**config.mk**
```make
export PLATFORM = ihp-sg13g2
export DESIGN_NAME = mem_arbiter
export DESIGN_NICKNAME = d
export VERILOG_FILES = /design/src/rtl/mem_arbiter.sv
export SDC_FILE = /design/constraint.sdc
export NUM_CORES = 1
export LEC_CHECK = 0
export ABC_AREA = 0
export BUFFER_PORTS_ARGS = -buffer_cell sg13g2_buf_2
export CAP_MARGIN = 20
export CORE_ASPECT_RATIO = 1.5
export CORE_MARGIN = 25
export CORE_UTILIZATION = 48
export CTS_BUF_LIST = sg13g2_buf_4 sg13g2_buf_8
export CTS_CLUSTER_SIZE = 8
export DETAILED_ROUTE_END_ITERATION = 6
export GPL_TIMING_DRIVEN = 0
export PLACE_DENSITY_LB_ADDON = 0.25
export SYNTH_ARGS = -nofsm -noshare
export SYNTH_HDL_FRONTEND = slang
export SYNTH_SLANG_ARGS = --single-unit
export TNS_END_PERCENT = 30
```
**constraint.sdc**
```tcl
create_clock -name clk -period 2.7 [get_ports clk]
set_clock_uncertainty 0.05 [all_clocks]
set_input_delay 0.135 -clock clk [delete_from_list [all_inputs] [get_ports clk]]
set_output_delay 0.135 -clock clk [all_outputs]
set_load 0.01 [all_outputs]
```
**src/rtl/mem_arbiter.sv**
```systemverilog
// Arbiter sharing one single-port memory between instruction fetch (IF) and load/store (D).
// One transaction in flight at a time; D has priority, with a starvation limit that lets IF through.
module mem_arbiter #(
  parameter int ADDR_W     = 32,
  parameter int DATA_W     = 32,
  parameter int MEM_LAT    = 2,
  parameter int STARVE_MAX = 2
) (
  input  logic                clk,
  input  logic                reset,
  input  logic                if_req,
  input  logic [ADDR_W-1:0]   if_addr,
  output logic                if_gnt,
  output logic                if_rvalid,
  output logic [DATA_W-1:0]   if_rdata,
  input  logic                d_req,
  input  logic                d_we,
  input  logic [ADDR_W-1:0]   d_addr,
  input  logic [DATA_W-1:0]   d_wdata,
  input  logic [DATA_W/8-1:0] d_wstrb,
  output logic                d_gnt,
  output logic                d_rvalid,
  output logic [DATA_W-1:0]   d_rdata,
  output logic                mem_en,
  output logic                mem_we,
  output logic [ADDR_W-1:0]   mem_addr,
  output logic [DATA_W-1:0]   mem_wdata,
  output logic [DATA_W/8-1:0] mem_wstrb,
  input  logic [DATA_W-1:0]   mem_rdata,
  output logic                busy
);

  localparam int STRB_W = DATA_W / 8;
  localparam int LW     = $clog2(MEM_LAT + 1);
  localparam int SW     = $clog2(STARVE_MAX + 1);

  typedef enum logic {IDLE, WAIT} state_t;

  state_t          state, state_next;
  logic [LW-1:0]   lat_cnt;
  logic [SW-1:0]   starve_cnt;
  logic            owner;      // 0 = IF, 1 = D
  logic            owner_we;
  logic            if_win, d_win;
  logic            lat_done;

  assign lat_done = (lat_cnt == LW'(MEM_LAT));
  assign busy     = (state == WAIT);

  // Arbitration; grants stay low while reset is asserted.
  always_comb begin
    if_win = 1'b0;
    d_win  = 1'b0;
    if (reset && state == IDLE) begin
      if (d_req && !(if_req && starve_cnt == SW'(STARVE_MAX)))
        d_win = 1'b1;
      else if (if_req)
        if_win = 1'b1;
    end
  end

  always_ff @(posedge clk or negedge reset) begin
    if (!reset) state <= IDLE;
    else        state <= state_next;
  end

  always_comb begin
    state_next = state;
    case (state)
      IDLE: if (if_win || d_win) state_next = WAIT;
      WAIT: if (lat_done)        state_next = IDLE;
      default:                   state_next = IDLE;
    endcase
  end

  always_comb begin
    if_gnt    = if_win;
    d_gnt     = d_win;
    mem_en    = if_win || d_win;
    mem_we    = d_win && d_we;
    mem_addr  = d_win ? d_addr : if_addr;
    mem_wdata = d_win ? d_wdata : '0;
    mem_wstrb = (d_win && d_we) ? d_wstrb : {STRB_W{1'b0}};
  end

  always_ff @(posedge clk or negedge reset) begin
    if (!reset) begin
      lat_cnt    <= '0;
      starve_cnt <= '0;
      owner      <= 1'b0;
      owner_we   <= 1'b0;
      if_rvalid  <= 1'b0;
      d_rvalid   <= 1'b0;
      if_rdata   <= '0;
      d_rdata    <= '0;
    end else begin
      if_rvalid <= 1'b0;
      d_rvalid  <= 1'b0;
      if (if_win || d_win) begin
        owner    <= d_win;
        owner_we <= d_win && d_we;
        lat_cnt  <= LW'(1);
        if (if_win)
          starve_cnt <= '0;
        else if (if_req && starve_cnt != SW'(STARVE_MAX))
          starve_cnt <= starve_cnt + SW'(1);
      end else if (state == WAIT) begin
        if (lat_done) begin
          // Stores complete with an acknowledge only, so their read data is zeroed.
          if (owner) begin
            d_rvalid <= 1'b1;
            d_rdata  <= owner_we ? '0 : mem_rdata;
          end else begin
            if_rvalid <= 1'b1;
            if_rdata  <= mem_rdata;
          end
        end else begin
          lat_cnt <= lat_cnt + LW'(1);
        end
      end
    end
  end

endmodule

```
==> results of run 1 <==
worst max path at each step:
stage                              start                      end  slack [ps]  cells after the start
after global routing               reset             mem_addr[19]         430                     11
after detailed placement           reset             mem_addr[18]         570                     11
final                              reset             mem_addr[18]         580                     11
after CTS                          reset             mem_addr[18]         560                     11
after global placement             reset             mem_wstrb[0]         730                      7
after floorplan           busy$_DFF_PN0_  d_rdata[10]$_DFFE_PN0P_        1640                      4
cell type report:
type / instances / area, um^2 / share of cell area [%]
Sequential cell: 73 / 3580 / 36.8
Buffer: 18 / 301 / 3.10
Timing Repair Buffer: 304 / 2710 / 27.8
Clock inverter: 7 / 38.1 / 0.392
Multi-Input combinational cell: 194 / 2700 / 27.7
Clock buffer: 17 / 401 / 4.12
Inverter: 1 / 5.44 / 0.0560
layer usage:
| metal | vias up | global-route usage [%] |
|---|---|---|
| Metal3 | 39 | 15.8 |
| Metal2 | 1587 | 26.8 |
| Metal5 | - | 0 |
| Metal1 | 1690 | - |
| Metal4 | 4 | 0.0498 |
state kept, by name (all words and copies together), names as in the netlist, 2 cells and up:
register    cells
if_rdata       32
starve_cnt      2
d_rdata        32
lat_cnt         2
synthesized netlist by cell type (all sizes together):
master / count
xor2: 1
dfrbpq: 73
o21ai: 1
mux2: 97
and3: 5
nor2: 5
nor2b: 36
a21oi: 2
a21o: 3
buf: 18
nand4: 1
nand2: 2
nand2b: 3
inv: 1
and2: 35
nand3b: 3
where the power goes:
part / internal, mW / switching (mW)
logic: 0.830 / 0.637
registers: 2.16 / 0.180
clock network: 0.465 / 0.287
kinds of logic (layout without fill, tap and decap cells):
kind of cell | after synthesis | after routing | share of synthesized area (%)
compound gates | 6 | 6 | 0.993
simple gates | 90 | 90 | 12.9
flops | 73 | 73 | 54.4
buf+inv | 19 | 347 | 4.66
mux | 97 | 97 | 26.9
xor+xnor | 1 | 1 | 0.221
stage by stage:
step                      std cells  cell area, um^2  util (%)  power (mW)
after floorplan                 286             6580         -        3.09
after global placement          561             9070      68.3        3.75
after detailed placement        590             9280      69.8        3.84
after CTS                       614             9720      73.2        4.60
after global routing            614             9720      73.2        4.76
final                           614             9720      73.2        4.56
worst reg2reg max path, delay by kind of cell (launching register included):
kind	cells	stage delay [ps]
flops	1	270
simple gates	2	410
buf+inv	2	380
mux	1	230
==> impl_metrics.prom, run 1 <==
# TYPE chip_impl_metric gauge
chip_impl_info{name="run_status",value="finished with violations"} 1
chip_impl_info{name="violations",value="fanout limit"} 1
chip_impl_info{name="crit_path_start_kind",value="input port"} 1
chip_impl_metric{name="synth_top_cell_area_share",unit="%"} 54.4
chip_impl_info{name="rr_startpoint",value="busy$_DFF_PN0_"} 1
chip_impl_metric{name="power.ir.vdd_worst",unit="mV"} 8.51
chip_impl_metric{name="worst_ep_arrival_time",unit="ps"} 1930
chip_impl_metric{name="maximum_number_of_pins_on_one_net_before_global_route_repair",unit=""} 17
chip_impl_info{name="final_common_cell",value="buf_2"} 1
chip_impl_metric{name="post-route-min-period",unit="ps"} 2120
chip_impl_metric{name="chipWidth",unit="um"} 146
chip_impl_metric{name="number_of_max_slew_violations_in_the_final_report",unit=""} 0
chip_impl_metric{name="first_global_vias",unit=""} 3571
chip_impl_metric{name="wl_metal3",unit="um"} 9590
chip_impl_metric{name="reg2reg_depth",unit=""} 5
chip_impl_info{name="holdCritPathClass",value="in -> reg"} 1
chip_impl_metric{name="cts_setup_buffers",unit=""} 0
chip_impl_metric{name="initial_utilization",unit="%"} 49.5
chip_impl_metric{name="cts.hold.buffers_added",unit=""} 0
chip_impl_metric{name="via_count",unit=""} 3320
chip_impl_metric{name="detailedPlace.worstSlack",unit="ps"} 572
chip_impl_metric{name="cts_buffer_depth",unit=""} 2
chip_impl_metric{name="drt-total-wl",unit="um"} 22000
chip_impl_info{name="cpMaxStageDelayCell",value="buf_1"} 1
chip_impl_metric{name="pin_count",unit=""} 276
chip_impl_metric{name="port-buffer-count",unit=""} 275
chip_impl_metric{name="fill_cell_count",unit=""} 598
chip_impl_metric{name="finalSetupViolCount",unit=""} 0
chip_impl_metric{name="total_leakage_power",unit="nW"} 307
chip_impl_info{name="worst_r2r_endpoint",value="if_rdata[4]$_DFFE_PN0P_"} 1
chip_impl_info{name="grt_setup_unrepaired",value="false"} 1
chip_impl_metric{name="metal4WireLength",unit="um"} 103
chip_impl_metric{name="normalized_max_slew_margin",unit="%"} 89.2
chip_impl_metric{name="synth.yosys.warnings",unit=""} 1
chip_impl_metric{name="critical_path.max_fanout",unit=""} 8
chip_impl_metric{name="synthToLayoutAreaGrowth",unit="%"} 47.8
chip_impl_metric{name="vias_per_cell",unit=""} 5.41
chip_impl_metric{name="wirelength_metal2",unit="um"} 12300
chip_impl_metric{name="htree_num_levels",unit=""} 4
chip_impl_metric{name="pins_over_their_fanout_limit",unit=""} 1
chip_impl_metric{name="cts.repair.resized",unit=""} 0
chip_impl_metric{name="cp.buffers_inverters",unit=""} 8
chip_impl_metric{name="die_area",unit="um^2"} 28200
chip_impl_metric{name="final.period_utilization",unit="%"} 78.5
chip_impl_metric{name="drtIter0Drc",unit=""} 154
chip_impl_info{name="critical_path.top_delay_family",value="buffers and inverters"} 1
chip_impl_metric{name="die_height",unit="um"} 193
chip_impl_metric{name="flops_latches_synth",unit=""} 73
chip_impl_metric{name="clk-insertion-delay-late",unit="ps"} 220
chip_impl_metric{name="synth_area_per_cell",unit="um^2"} 23.0
chip_impl_metric{name="worst-slew-pin-transition",unit="ps"} 271
chip_impl_metric{name="final_antenna_net_count",unit=""} 0
chip_impl_metric{name="routed_wire_length_per_instance",unit="um"} 35.9
chip_impl_metric{name="clkSlewWorstSetupHoldPaths",unit="ps"} 30
chip_impl_info{name="ys_top_cells_by_area",value="dfrbpq_1 (54%), mux2_1 (25%), and2_1 (4.8%), nor2b_1 (4.8%), buf_8 (3.6%)"} 1
chip_impl_metric{name="drive_above_1_share",unit="%"} 51.3
chip_impl_info{name="setup.worst_path.class",value="in -> out"} 1
chip_impl_metric{name="globalRouteOverflowTotal",unit=""} 0
chip_impl_metric{name="cts_buffers",unit=""} 17
chip_impl_metric{name="reg2reg_setup_slack",unit="ps"} 1240
chip_impl_metric{name="core",unit="um^2"} 13300
chip_impl_metric{name="hold-path-cell-count",unit=""} 2
chip_impl_info{name="worstPathCellList",value="buf_2 -> buf_1 -> buf_1 -> nor2b_2 -> and3_1 -> buf_8 -> buf_1 -> buf_8 -> buf_1 -> mux2_1 -> buf_2"} 1
chip_impl_metric{name="rows",unit=""} 37
chip_impl_metric{name="ys_types",unit=""} 21
chip_impl_metric{name="grt_antenna_before_repair",unit=""} 0
chip_impl_metric{name="num_antenna_cells",unit=""} 0
chip_impl_metric{name="track_usage",unit="%"} 10.3
chip_impl_info{name="dr.max_layer_used",value="Metal5"} 1
chip_impl_info{name="cts_tree",value="done"} 1
chip_impl_metric{name="worst_hold_slack",unit="ps"} 54.7
chip_impl_metric{name="synthesis.nets",unit=""} 423
chip_impl_metric{name="synthesis.instances",unit=""} 286
chip_impl_metric{name="final.setup.worst_slack",unit="ps"} 581
chip_impl_metric{name="worst_ep_required_time",unit="ps"} 2520
chip_impl_info{name="timing.critical_path.mode_cell",value="buf_1"} 1
chip_impl_info{name="timing.critical_path.to_type",value="primary output"} 1
chip_impl_metric{name="clock_sink_count",unit=""} 73
chip_impl_metric{name="drv_cap",unit=""} 0
chip_impl_metric{name="timing.critical_path.slowest_cell_delay",unit="ps"} 250
chip_impl_metric{name="hpwl",unit="um"} 19200
chip_impl_metric{name="nets",unit=""} 746
chip_impl_info{name="hold_path_end",value="if_rdata[12]$_DFFE_PN0P_"} 1
chip_impl_metric{name="setup_tns_after_final_layout",unit="ps"} 0
chip_impl_metric{name="synth_sequential_area_ratio",unit="%"} 54.4
chip_impl_info{name="leading_cell_types_in_the_layout_fill_and_taps_excluded",value="buf_2 (279), mux2_1 (91), dfrbpq_1 (73)"} 1
chip_impl_metric{name="synthesis.area",unit="um^2"} 6580
chip_impl_metric{name="power_density",unit="nW/um^2"} 469
chip_impl_metric{name="drc_errors",unit=""} 0
chip_impl_metric{name="achievable-frequency",unit="MHz"} 472
chip_impl_metric{name="firstDrtPassIters",unit=""} 4
chip_impl_info{name="cts.root.buffer_cell",value="buf_8"} 1
chip_impl_info{name="hold_path_startpoint",value="mem_rdata[12]"} 1
chip_impl_metric{name="routabilityCongestion",unit=""} 0.680
chip_impl_metric{name="global_route_wire_length_before_repair",unit="um"} 30300
chip_impl_info{name="yosys.area.top_type",value="dfrbpq_1"} 1
chip_impl_metric{name="hold_viol",unit=""} 0
chip_impl_metric{name="floorplan.tapcells",unit=""} 0
(Power assumes the default switching activity.)
==> inputs of run 2 (changes only) <==
--- a/config.mk
+++ b/config.mk
@@ -5,12 +5,12 @@
 export SDC_FILE = /design/constraint.sdc
 export NUM_CORES = 1
 export LEC_CHECK = 0
-export ABC_AREA = 0
+export ABC_AREA = 1
 export BUFFER_PORTS_ARGS = -buffer_cell sg13g2_buf_2
 export CAP_MARGIN = 20
 export CORE_ASPECT_RATIO = 1.5
 export CORE_MARGIN = 25
-export CORE_UTILIZATION = 48
+export CORE_UTILIZATION = 47
 export CTS_BUF_LIST = sg13g2_buf_4 sg13g2_buf_8
 export CTS_CLUSTER_SIZE = 8
 export DETAILED_ROUTE_END_ITERATION = 6
==> constraint.sdc (replaced) <==
create_clock -name clk -period 2.19 [get_ports clk]
set_clock_uncertainty 0.05 [all_clocks]
set_input_delay 0.1095 -clock clk [delete_from_list [all_inputs] [get_ports clk]]
set_output_delay 0.1095 -clock clk [all_outputs]
set_load 0.01 [all_outputs]
==> run 2 against run 1 <==
Effect of this change:
- the flow still finishes with violations (fanout limit)
- combinational power rose by 31%
- via count rose by 38%
- cell area rose by 12%
- largest cell class unchanged
==> impl_metrics.prom, run 2 <==
# TYPE chip_impl_metric gauge
chip_impl_metric{name="wirelength_metal2",unit="um"} 13400
chip_impl_metric{name="pins_over_their_fanout_limit",unit=""} 1
chip_impl_metric{name="clock_sink_count",unit=""} 73
chip_impl_metric{name="drive_above_1_share",unit="%"} 49.9
chip_impl_metric{name="core",unit="um^2"} 15500
chip_impl_info{name="leading_cell_types_in_the_layout_fill_and_taps_excluded",value="buf_2 (282), nand2_1 (105), dfrbpq_1 (73)"} 1
chip_impl_metric{name="clk-insertion-delay-late",unit="ps"} 230
chip_impl_metric{name="synth.yosys.warnings",unit=""} 1
chip_impl_metric{name="clkSlewWorstSetupHoldPaths",unit="ps"} 30
chip_impl_info{name="timing.critical_path.to_type",value="primary output"} 1
chip_impl_metric{name="achievable-frequency",unit="MHz"} 485
chip_impl_info{name="run_status",value="finished with violations"} 1
chip_impl_info{name="grt_setup_unrepaired",value="false"} 1
chip_impl_metric{name="dpl.cell_count",unit=""} 809
chip_impl_metric{name="pin_count",unit=""} 276
chip_impl_info{name="synthTopCellsByCount",value="nand2_1 (105), dfrbpq_1 (73), o21ai_1 (67)"} 1
chip_impl_metric{name="fill_cell_count",unit=""} 752
chip_impl_metric{name="total_power",unit="mW"} 5.74
chip_impl_info{name="yosys_most_used_dff",value="dfrbpq_1"} 1
chip_impl_metric{name="vias_per_cell",unit=""} 5.45
chip_impl_metric{name="synth_area_per_cell",unit="um^2"} 15.4
chip_impl_metric{name="global_route_wire_length_before_repair",unit="um"} 35600
chip_impl_info{name="holdCritPathClass",value="in -> reg"} 1
chip_impl_info{name="setup.worst_path.class",value="in -> out"} 1
chip_impl_metric{name="firstDrtPassIters",unit=""} 5
chip_impl_metric{name="metal4WireLength",unit="um"} 787
chip_impl_metric{name="synthToLayoutAreaGrowth",unit="%"} 44.7
chip_impl_metric{name="routed_wire_length_per_instance",unit="um"} 29.7
chip_impl_metric{name="synthesis.area",unit="um^2"} 7510
chip_impl_metric{name="normalized_max_slew_margin",unit="%"} 89.5
chip_impl_metric{name="post-route-min-period",unit="ps"} 2060
chip_impl_metric{name="synth_top_cell_area_share",unit="%"} 47.6
chip_impl_metric{name="setup_tns_after_final_layout",unit="ps"} 0
chip_impl_metric{name="drtIter0Drc",unit=""} 293
chip_impl_metric{name="maximum_number_of_pins_on_one_net_before_global_route_repair",unit=""} 17
chip_impl_metric{name="synthesis.instances",unit=""} 487
chip_impl_metric{name="cts_buffers",unit=""} 17
chip_impl_metric{name="final_antenna_net_count",unit=""} 0
chip_impl_metric{name="critical_path.max_fanout",unit=""} 8
chip_impl_metric{name="drv_cap",unit=""} 0
chip_impl_metric{name="finalSetupViolCount",unit=""} 0
chip_impl_info{name="violations",value="fanout limit"} 1
chip_impl_metric{name="num_antenna_cells",unit=""} 0
chip_impl_metric{name="worst_ep_arrival_time",unit="ps"} 1900
chip_impl_metric{name="synth_sequential_area_ratio",unit="%"} 47.6
chip_impl_metric{name="cts.repair.resized",unit=""} 0
chip_impl_metric{name="synthesis.nets",unit=""} 624
chip_impl_metric{name="worst-slew-pin-transition",unit="ps"} 264
chip_impl_info{name="synth_most_common_cell",value="nand2_1"} 1
chip_impl_metric{name="initial_utilization",unit="%"} 48.3
chip_impl_metric{name="hold_viol",unit=""} 0
chip_impl_metric{name="power_density",unit="nW/um^2"} 529
chip_impl_info{name="ys_top_cells_by_area",value="dfrbpq_1 (48%), nand2_1 (10%), nand2_2 (9.4%), o21ai_1 (8.1%), nor2b_2 (5.6%)"} 1
chip_impl_metric{name="via_count",unit=""} 4567
chip_impl_metric{name="floorplan.tapcells",unit=""} 0
chip_impl_info{name="cts.root.buffer_cell",value="buf_8"} 1
chip_impl_metric{name="htree_num_levels",unit=""} 4
chip_impl_metric{name="reg2reg_setup_slack",unit="ps"} 880
chip_impl_metric{name="routabilityCongestion",unit=""} 0.616
chip_impl_metric{name="die_height",unit="um"} 205
chip_impl_metric{name="drt-total-wl",unit="um"} 24900
chip_impl_metric{name="globalRouteOverflowTotal",unit=""} 0
chip_impl_metric{name="hpwl",unit="um"} 21700
chip_impl_metric{name="flops_latches_synth",unit=""} 73
chip_impl_metric{name="rows",unit=""} 40
chip_impl_metric{name="ys_types",unit=""} 19
chip_impl_metric{name="final.period_utilization",unit="%"} 94.1
chip_impl_metric{name="grt_antenna_before_repair",unit=""} 0
chip_impl_metric{name="wl_metal3",unit="um"} 10700
chip_impl_metric{name="cts.hold.buffers_added",unit=""} 4
chip_impl_info{name="largest_registers_ranked_by_flip_flop_count",value="d_rdata x32, if_rdata x32"} 1
chip_impl_info{name="yosys.area.top_type",value="dfrbpq_1"} 1
chip_impl_metric{name="power.ir.vdd_worst",unit="mV"} 5.86
chip_impl_metric{name="nets",unit=""} 970
chip_impl_metric{name="finish.cell_count_without_fillers",unit=""} 838
chip_impl_metric{name="total_leakage_power",unit="nW"} 382
chip_impl_info{name="final_common_cell",value="buf_2"} 1
chip_impl_metric{name="cts_buffer_depth",unit=""} 2
chip_impl_metric{name="worst_ep_required_time",unit="ps"} 2030
chip_impl_metric{name="cts_setup_buffers",unit=""} 0
chip_impl_metric{name="number_of_max_slew_violations_in_the_final_report",unit=""} 0
chip_impl_metric{name="port-buffer-count",unit=""} 274
chip_impl_metric{name="die_area",unit="um^2"} 31400
chip_impl_metric{name="chipWidth",unit="um"} 153
chip_impl_metric{name="first_global_vias",unit=""} 4573
chip_impl_info{name="cts_tree",value="done"} 1
chip_impl_metric{name="track_usage",unit="%"} 10.6
chip_impl_metric{name="drc_errors",unit=""} 0
chip_impl_info{name="crit_path_start_kind",value="input port"} 1
## run 2: cell count changes after synthesis, moves of 8 or more
cell	before	now
and2_1	35	0
buf_1	4	13
inv_1	1	52
mux2_1	91	0
nand2_1	2	105
nand2_2	0	65
nand3_1	0	8
nand4_1	1	33
nor2b_1	35	2
nor2b_2	1	33
o21ai_1	1	67
## run 2: metrics by stage
step / utilization, % / hold WS, ps / cell area (um^2) / worst slack (ps)
finish: 69.9 / 15.2 / 10900 / 129
CTS: 69.8 / 0.160 / 10800 / 145
detailed placement: 66.6 / 231 / 10300 / 161
global placement: 64.3 / 227 / 9990 / 263
floorplan: - / 157 / 7510 / 1250
global route: 69.9 / 0.178 / 10900 / 40.9
## run 2: layer usage
metal	vias to the layer above	part of all wire [%]	track usage (%)
Metal1	2313	-	-
Metal2	2106	54	27.7
Metal3	148	43	15.9
Metal4	0	3.2	0.131
Metal5	-	0	0
## run 2: cell families after synthesis
| family | share of synthesized area (%) |
|---|---|
| compound gates | 8.34 |
| xor+xnor | 0.193 |
| buf+inv | 11.1 |
| flops | 47.6 |
| simple gates | 32.7 |
## run 2: power breakdown
| group | internal (mW) | switching (mW) | total, mW |
|---|---|---|---|
| Combinational | 0.862 | 1.05 | 1.92 |
| Clock | 0.573 | 0.359 | 0.932 |
| Sequential | 2.68 | 0.215 | 2.89 |
| Total | 4.11 | 1.63 | 5.74 |
## run 2: path summary, 6_finish.rpt
path,start,end,cells past startpoint
min in group asynchronous,reset,if_rdata[29]$_DFFE_PN0P_,3
worst min-delay path,mem_rdata[1],d_rdata[1]$_DFFE_PN0P_,3
worst max register to register,lat_cnt[1]$_DFFE_PN0P_,if_rdata[24]$_DFFE_PN0P_,8
worst max-delay path,reset,mem_addr[6],14
worst min register to register,d_rdata[25]$_DFFE_PN0P_,d_rdata[25]$_DFFE_PN0P_,2
max in group asynchronous,reset,d_rdata[13]$_DFFE_PN0P_,4
## run 2: cell type report
| class | count | area [um^2] | area share, % |
|---|---|---|---|
| clock buffers | 17 | 401 | 3.69 |
| repair buffers | 327 | 2920 | 26.8 |
| flip-flops and latches | 73 | 3580 | 32.9 |
| plain buffers | 36 | 553 | 5.09 |
| inverters | 52 | 283 | 2.61 |
| multi-input cells | 326 | 3100 | 28.5 |
| clock inverters | 7 | 38.1 | 0.351 |
## run 2: worst max-delay path, cell delays in order
cell and delay [ps]:
buf_2 50, buf_1 150, buf_1 170, buf_1 230, nor2b_2 180, buf_8 90
buf_1 150, nand3_1 150, buf_8 140, buf_16 80, buf_1 190, nand2_2 70
nand2_2 50, buf_2 90
==> inputs of run 3 (changes only) <==
--- a/config.mk
+++ b/config.mk
@@ -16,6 +16,7 @@
 export DETAILED_ROUTE_END_ITERATION = 6
 export GPL_TIMING_DRIVEN = 0
 export PLACE_DENSITY_LB_ADDON = 0.25
+export RECOVER_POWER = 100
 export SYNTH_ARGS = -nofsm -noshare
 export SYNTH_HDL_FRONTEND = slang
 export SYNTH_SLANG_ARGS = --single-unit
==> run 3 against run 2 <==
Effect of this change:
- die area unchanged
- combinational power decreased by 9%
- via count increased by 0.18%
- the run still ends with fanout limit unresolved
- critical endpoint is now mem_wdata[20]
==> impl_metrics.prom, run 3 (synthesis gave the netlist of run 2 again) <==
# TYPE chip_impl_metric gauge
chip_impl_metric{name="routed_wire_length_per_instance",unit="um"} 29.5
chip_impl_metric{name="worst-slew-pin-transition",unit="ps"} 237
chip_impl_metric{name="clock_sink_count",unit=""} 73
chip_impl_metric{name="p_sw_share",unit="%"} 28.7
chip_impl_metric{name="via_count",unit=""} 4575
chip_impl_info{name="crit_path_start_kind",value="input port"} 1
chip_impl_info{name="final_common_cell",value="buf_1"} 1
chip_impl_info{name="holdCritPathClass",value="in -> reg"} 1
chip_impl_metric{name="hold_viol",unit=""} 0
chip_impl_metric{name="pins_over_their_fanout_limit",unit=""} 1
chip_impl_metric{name="drive_above_1_share",unit="%"} 31.7
chip_impl_metric{name="detailedPlace.worstSlack",unit="ps"} 161
chip_impl_metric{name="cell_internal_pwr",unit="mW"} 3.96
chip_impl_info{name="grt_setup_unrepaired",value="false"} 1
chip_impl_metric{name="metal4WireLength",unit="um"} 958
chip_impl_metric{name="final.setup.worst_slack",unit="ps"} 134
chip_impl_metric{name="routabilityCongestion",unit=""} 0.616
chip_impl_metric{name="drt-total-wl",unit="um"} 24700
chip_impl_metric{name="chipWidth",unit="um"} 153
chip_impl_metric{name="globalRouteOverflowTotal",unit=""} 0
chip_impl_metric{name="cts_setup_buffers",unit=""} 0
chip_impl_metric{name="firstDrtPassIters",unit=""} 5
chip_impl_metric{name="vias_per_cell",unit=""} 5.46
chip_impl_metric{name="initial_utilization",unit="%"} 48.3
chip_impl_metric{name="fill_cell_count",unit=""} 840
chip_impl_metric{name="port-buffer-count",unit=""} 274
chip_impl_metric{name="rows",unit=""} 40
chip_impl_metric{name="global_route_wire_length_before_repair",unit="um"} 35600
chip_impl_metric{name="final_antenna_net_count",unit=""} 0
chip_impl_info{name="largest_registers_ranked_by_flip_flop_count",value="d_rdata x32, if_rdata x32"} 1
chip_impl_info{name="setup.worst_path.class",value="in -> out"} 1
chip_impl_metric{name="clkSlewWorstSetupHoldPaths",unit="ps"} 30
chip_impl_metric{name="cts_buffer_depth",unit=""} 2
chip_impl_info{name="run_status",value="finished with violations"} 1
chip_impl_metric{name="die_area",unit="um^2"} 31400
chip_impl_metric{name="clk-insertion-delay-late",unit="ps"} 220
chip_impl_metric{name="pin_count",unit=""} 276
chip_impl_metric{name="setup_tns_after_final_layout",unit="ps"} 0
chip_impl_metric{name="core",unit="um^2"} 15500
chip_impl_info{name="rr_startpoint",value="lat_cnt[1]$_DFFE_PN0P_"} 1
chip_impl_metric{name="worst_ep_required_time",unit="ps"} 2030
chip_impl_metric{name="cts_buffers",unit=""} 17
chip_impl_info{name="leading_cell_types_in_the_layout_fill_and_taps_excluded",value="buf_1 (184), buf_2 (163), nand2_1 (130)"} 1
chip_impl_metric{name="normalized_max_slew_margin",unit="%"} 90.5
chip_impl_metric{name="floorplan.tapcells",unit=""} 0
chip_impl_metric{name="synthToLayoutAreaGrowth",unit="%"} 40.1
chip_impl_metric{name="grt_antenna_before_repair",unit=""} 0
chip_impl_metric{name="num_antenna_cells",unit=""} 0
chip_impl_info{name="dr.max_layer_used",value="Metal5"} 1
chip_impl_metric{name="hpwl",unit="um"} 21700
chip_impl_metric{name="drc_errors",unit=""} 0
chip_impl_info{name="hold_path_startpoint",value="mem_rdata[1]"} 1
chip_impl_metric{name="nets",unit=""} 970
chip_impl_metric{name="total_power",unit="mW"} 5.56
chip_impl_metric{name="power_density",unit="nW/um^2"} 529
chip_impl_metric{name="power.switching",unit="mW"} 1.60
chip_impl_metric{name="number_of_max_slew_violations_in_the_final_report",unit=""} 0
chip_impl_metric{name="drtIter0Drc",unit=""} 302
chip_impl_metric{name="maximum_number_of_pins_on_one_net_before_global_route_repair",unit=""} 17
chip_impl_info{name="critPathLaunch",value="reset"} 1
chip_impl_metric{name="drv_cap",unit=""} 0
chip_impl_metric{name="share_seq_of_total_power",unit="%"} 51.8
chip_impl_metric{name="track_usage",unit="%"} 10.6
chip_impl_metric{name="final.period_utilization",unit="%"} 93.9
chip_impl_metric{name="first_global_vias",unit=""} 4573
chip_impl_metric{name="finalSetupViolCount",unit=""} 0
chip_impl_metric{name="wirelength_metal2",unit="um"} 13100
chip_impl_metric{name="combinationalPowerShare",unit="%"} 31.5
chip_impl_metric{name="critical_path.max_fanout",unit=""} 8
chip_impl_metric{name="die_height",unit="um"} 205
chip_impl_metric{name="htree_num_levels",unit=""} 4
chip_impl_metric{name="wl_metal3",unit="um"} 10700
chip_impl_metric{name="multi_input_area",unit="um^2"} 2990
chip_impl_info{name="cts.root.buffer_cell",value="buf_8"} 1
chip_impl_metric{name="dpl.cell_count",unit=""} 809
chip_impl_info{name="timing.critical_path.to_type",value="primary output"} 1
chip_impl_metric{name="total_area_of_sequential_cells",unit="um^2"} 3580
chip_impl_metric{name="total_leakage_power",unit="nW"} 381
chip_impl_metric{name="clock_power_share",unit="%"} 16.7
chip_impl_metric{name="finish.cell_count_without_fillers",unit=""} 838
chip_impl_metric{name="post-route-min-period",unit="ps"} 2060
chip_impl_info{name="cts_tree",value="done"} 1
chip_impl_metric{name="worst_ep_arrival_time",unit="ps"} 1900
chip_impl_metric{name="power.ir.vdd_worst",unit="mV"} 6.23
chip_impl_info{name="violations",value="fanout limit"} 1
chip_impl_metric{name="achievable-frequency",unit="MHz"} 486
==> run 3: cell count changes in the layout (fill, tap and decap cells not counted) <==
cell and change:
nand2_1 +25, buf_2 -119, nor2b_1 +2, nor2_2 -1, nor2_1 +1, buf_4 -5
dlygate4sd2_1 +1, buf_1 +123, nand2_2 -25, nor2b_2 -2
==> run 3: layer usage <==
metal / up-vias / global-route usage [%]
Metal1: 2311 / -
Metal2: 2119 / 27.7
Metal3: 143 / 15.9
Metal4: 2 / 0.131
Metal5: - / 0
==> run 3: per-stage QoR <==
step | instance area, um^2 | hold WS [ps] | utilization (%)
2_1_floorplan | 7510 | 157 | -
3_3_place_gp | 9990 | 227 | 64.3
3_5_place_dp | 10300 | 231 | 66.6
4_1_cts | 10800 | 0.160 | 69.8
5_1_grt | 10500 | 0.873 | 67.7
6_report | 10500 | 17.5 | 67.7
==> run 3: power by group through the flow <==
stage,sequential [mW],clock [mW],combinational (mW)
after detailed placement,2.90,0,1.93
final,2.88,0.928,1.75
after floorplan,2.99,0,0.813
after global routing,2.92,1.00,1.94
after global placement,2.88,0,1.80
after CTS,2.89,0.944,1.94
==> run 3: area by class of cell <==
class	count	share of cell area, %
Buffer	36	4.87
Clock inverter	7	0.362
Clock buffer	17	3.81
Timing Repair Buffer	327	25.8
Multi-Input combinational cell	326	28.5
Inverter	52	2.69
Sequential cell	73	34.0
==> run 3: critical path, cell delays in order <==
cell     delay, ps
buf_2           50
buf_1          140
buf_1          160
buf_1          230
nor2b_2        180
buf_8           90
buf_1          150
nand3_1        150
buf_8          140
buf_8           90
buf_1          170
nor2b_1        130
buf_2          120
==> run 3: repair_timing <==
action,4_1_cts,5_1_grt
hold buffers,4,1
resized for setup,0,0
endpoints found under the hold margin,4,1
endpoints found under the setup margin,0,0
==> run 3: worst paths after layout <==
kind	to	slack, ps	cells after the start
worst max-delay path	mem_wdata[20]	130	13
worst min register to register	d_rdata[25]$_DFFE_PN0P_	230	2
worst max register to register	if_rdata[4]$_DFFE_PN0P_	670	8
worst min-delay path	d_rdata[1]$_DFFE_PN0P_	20	3
min in group asynchronous	if_rdata[29]$_DFFE_PN0P_	320	3
max in group asynchronous	d_rdata[13]$_DFFE_PN0P_	1350	4
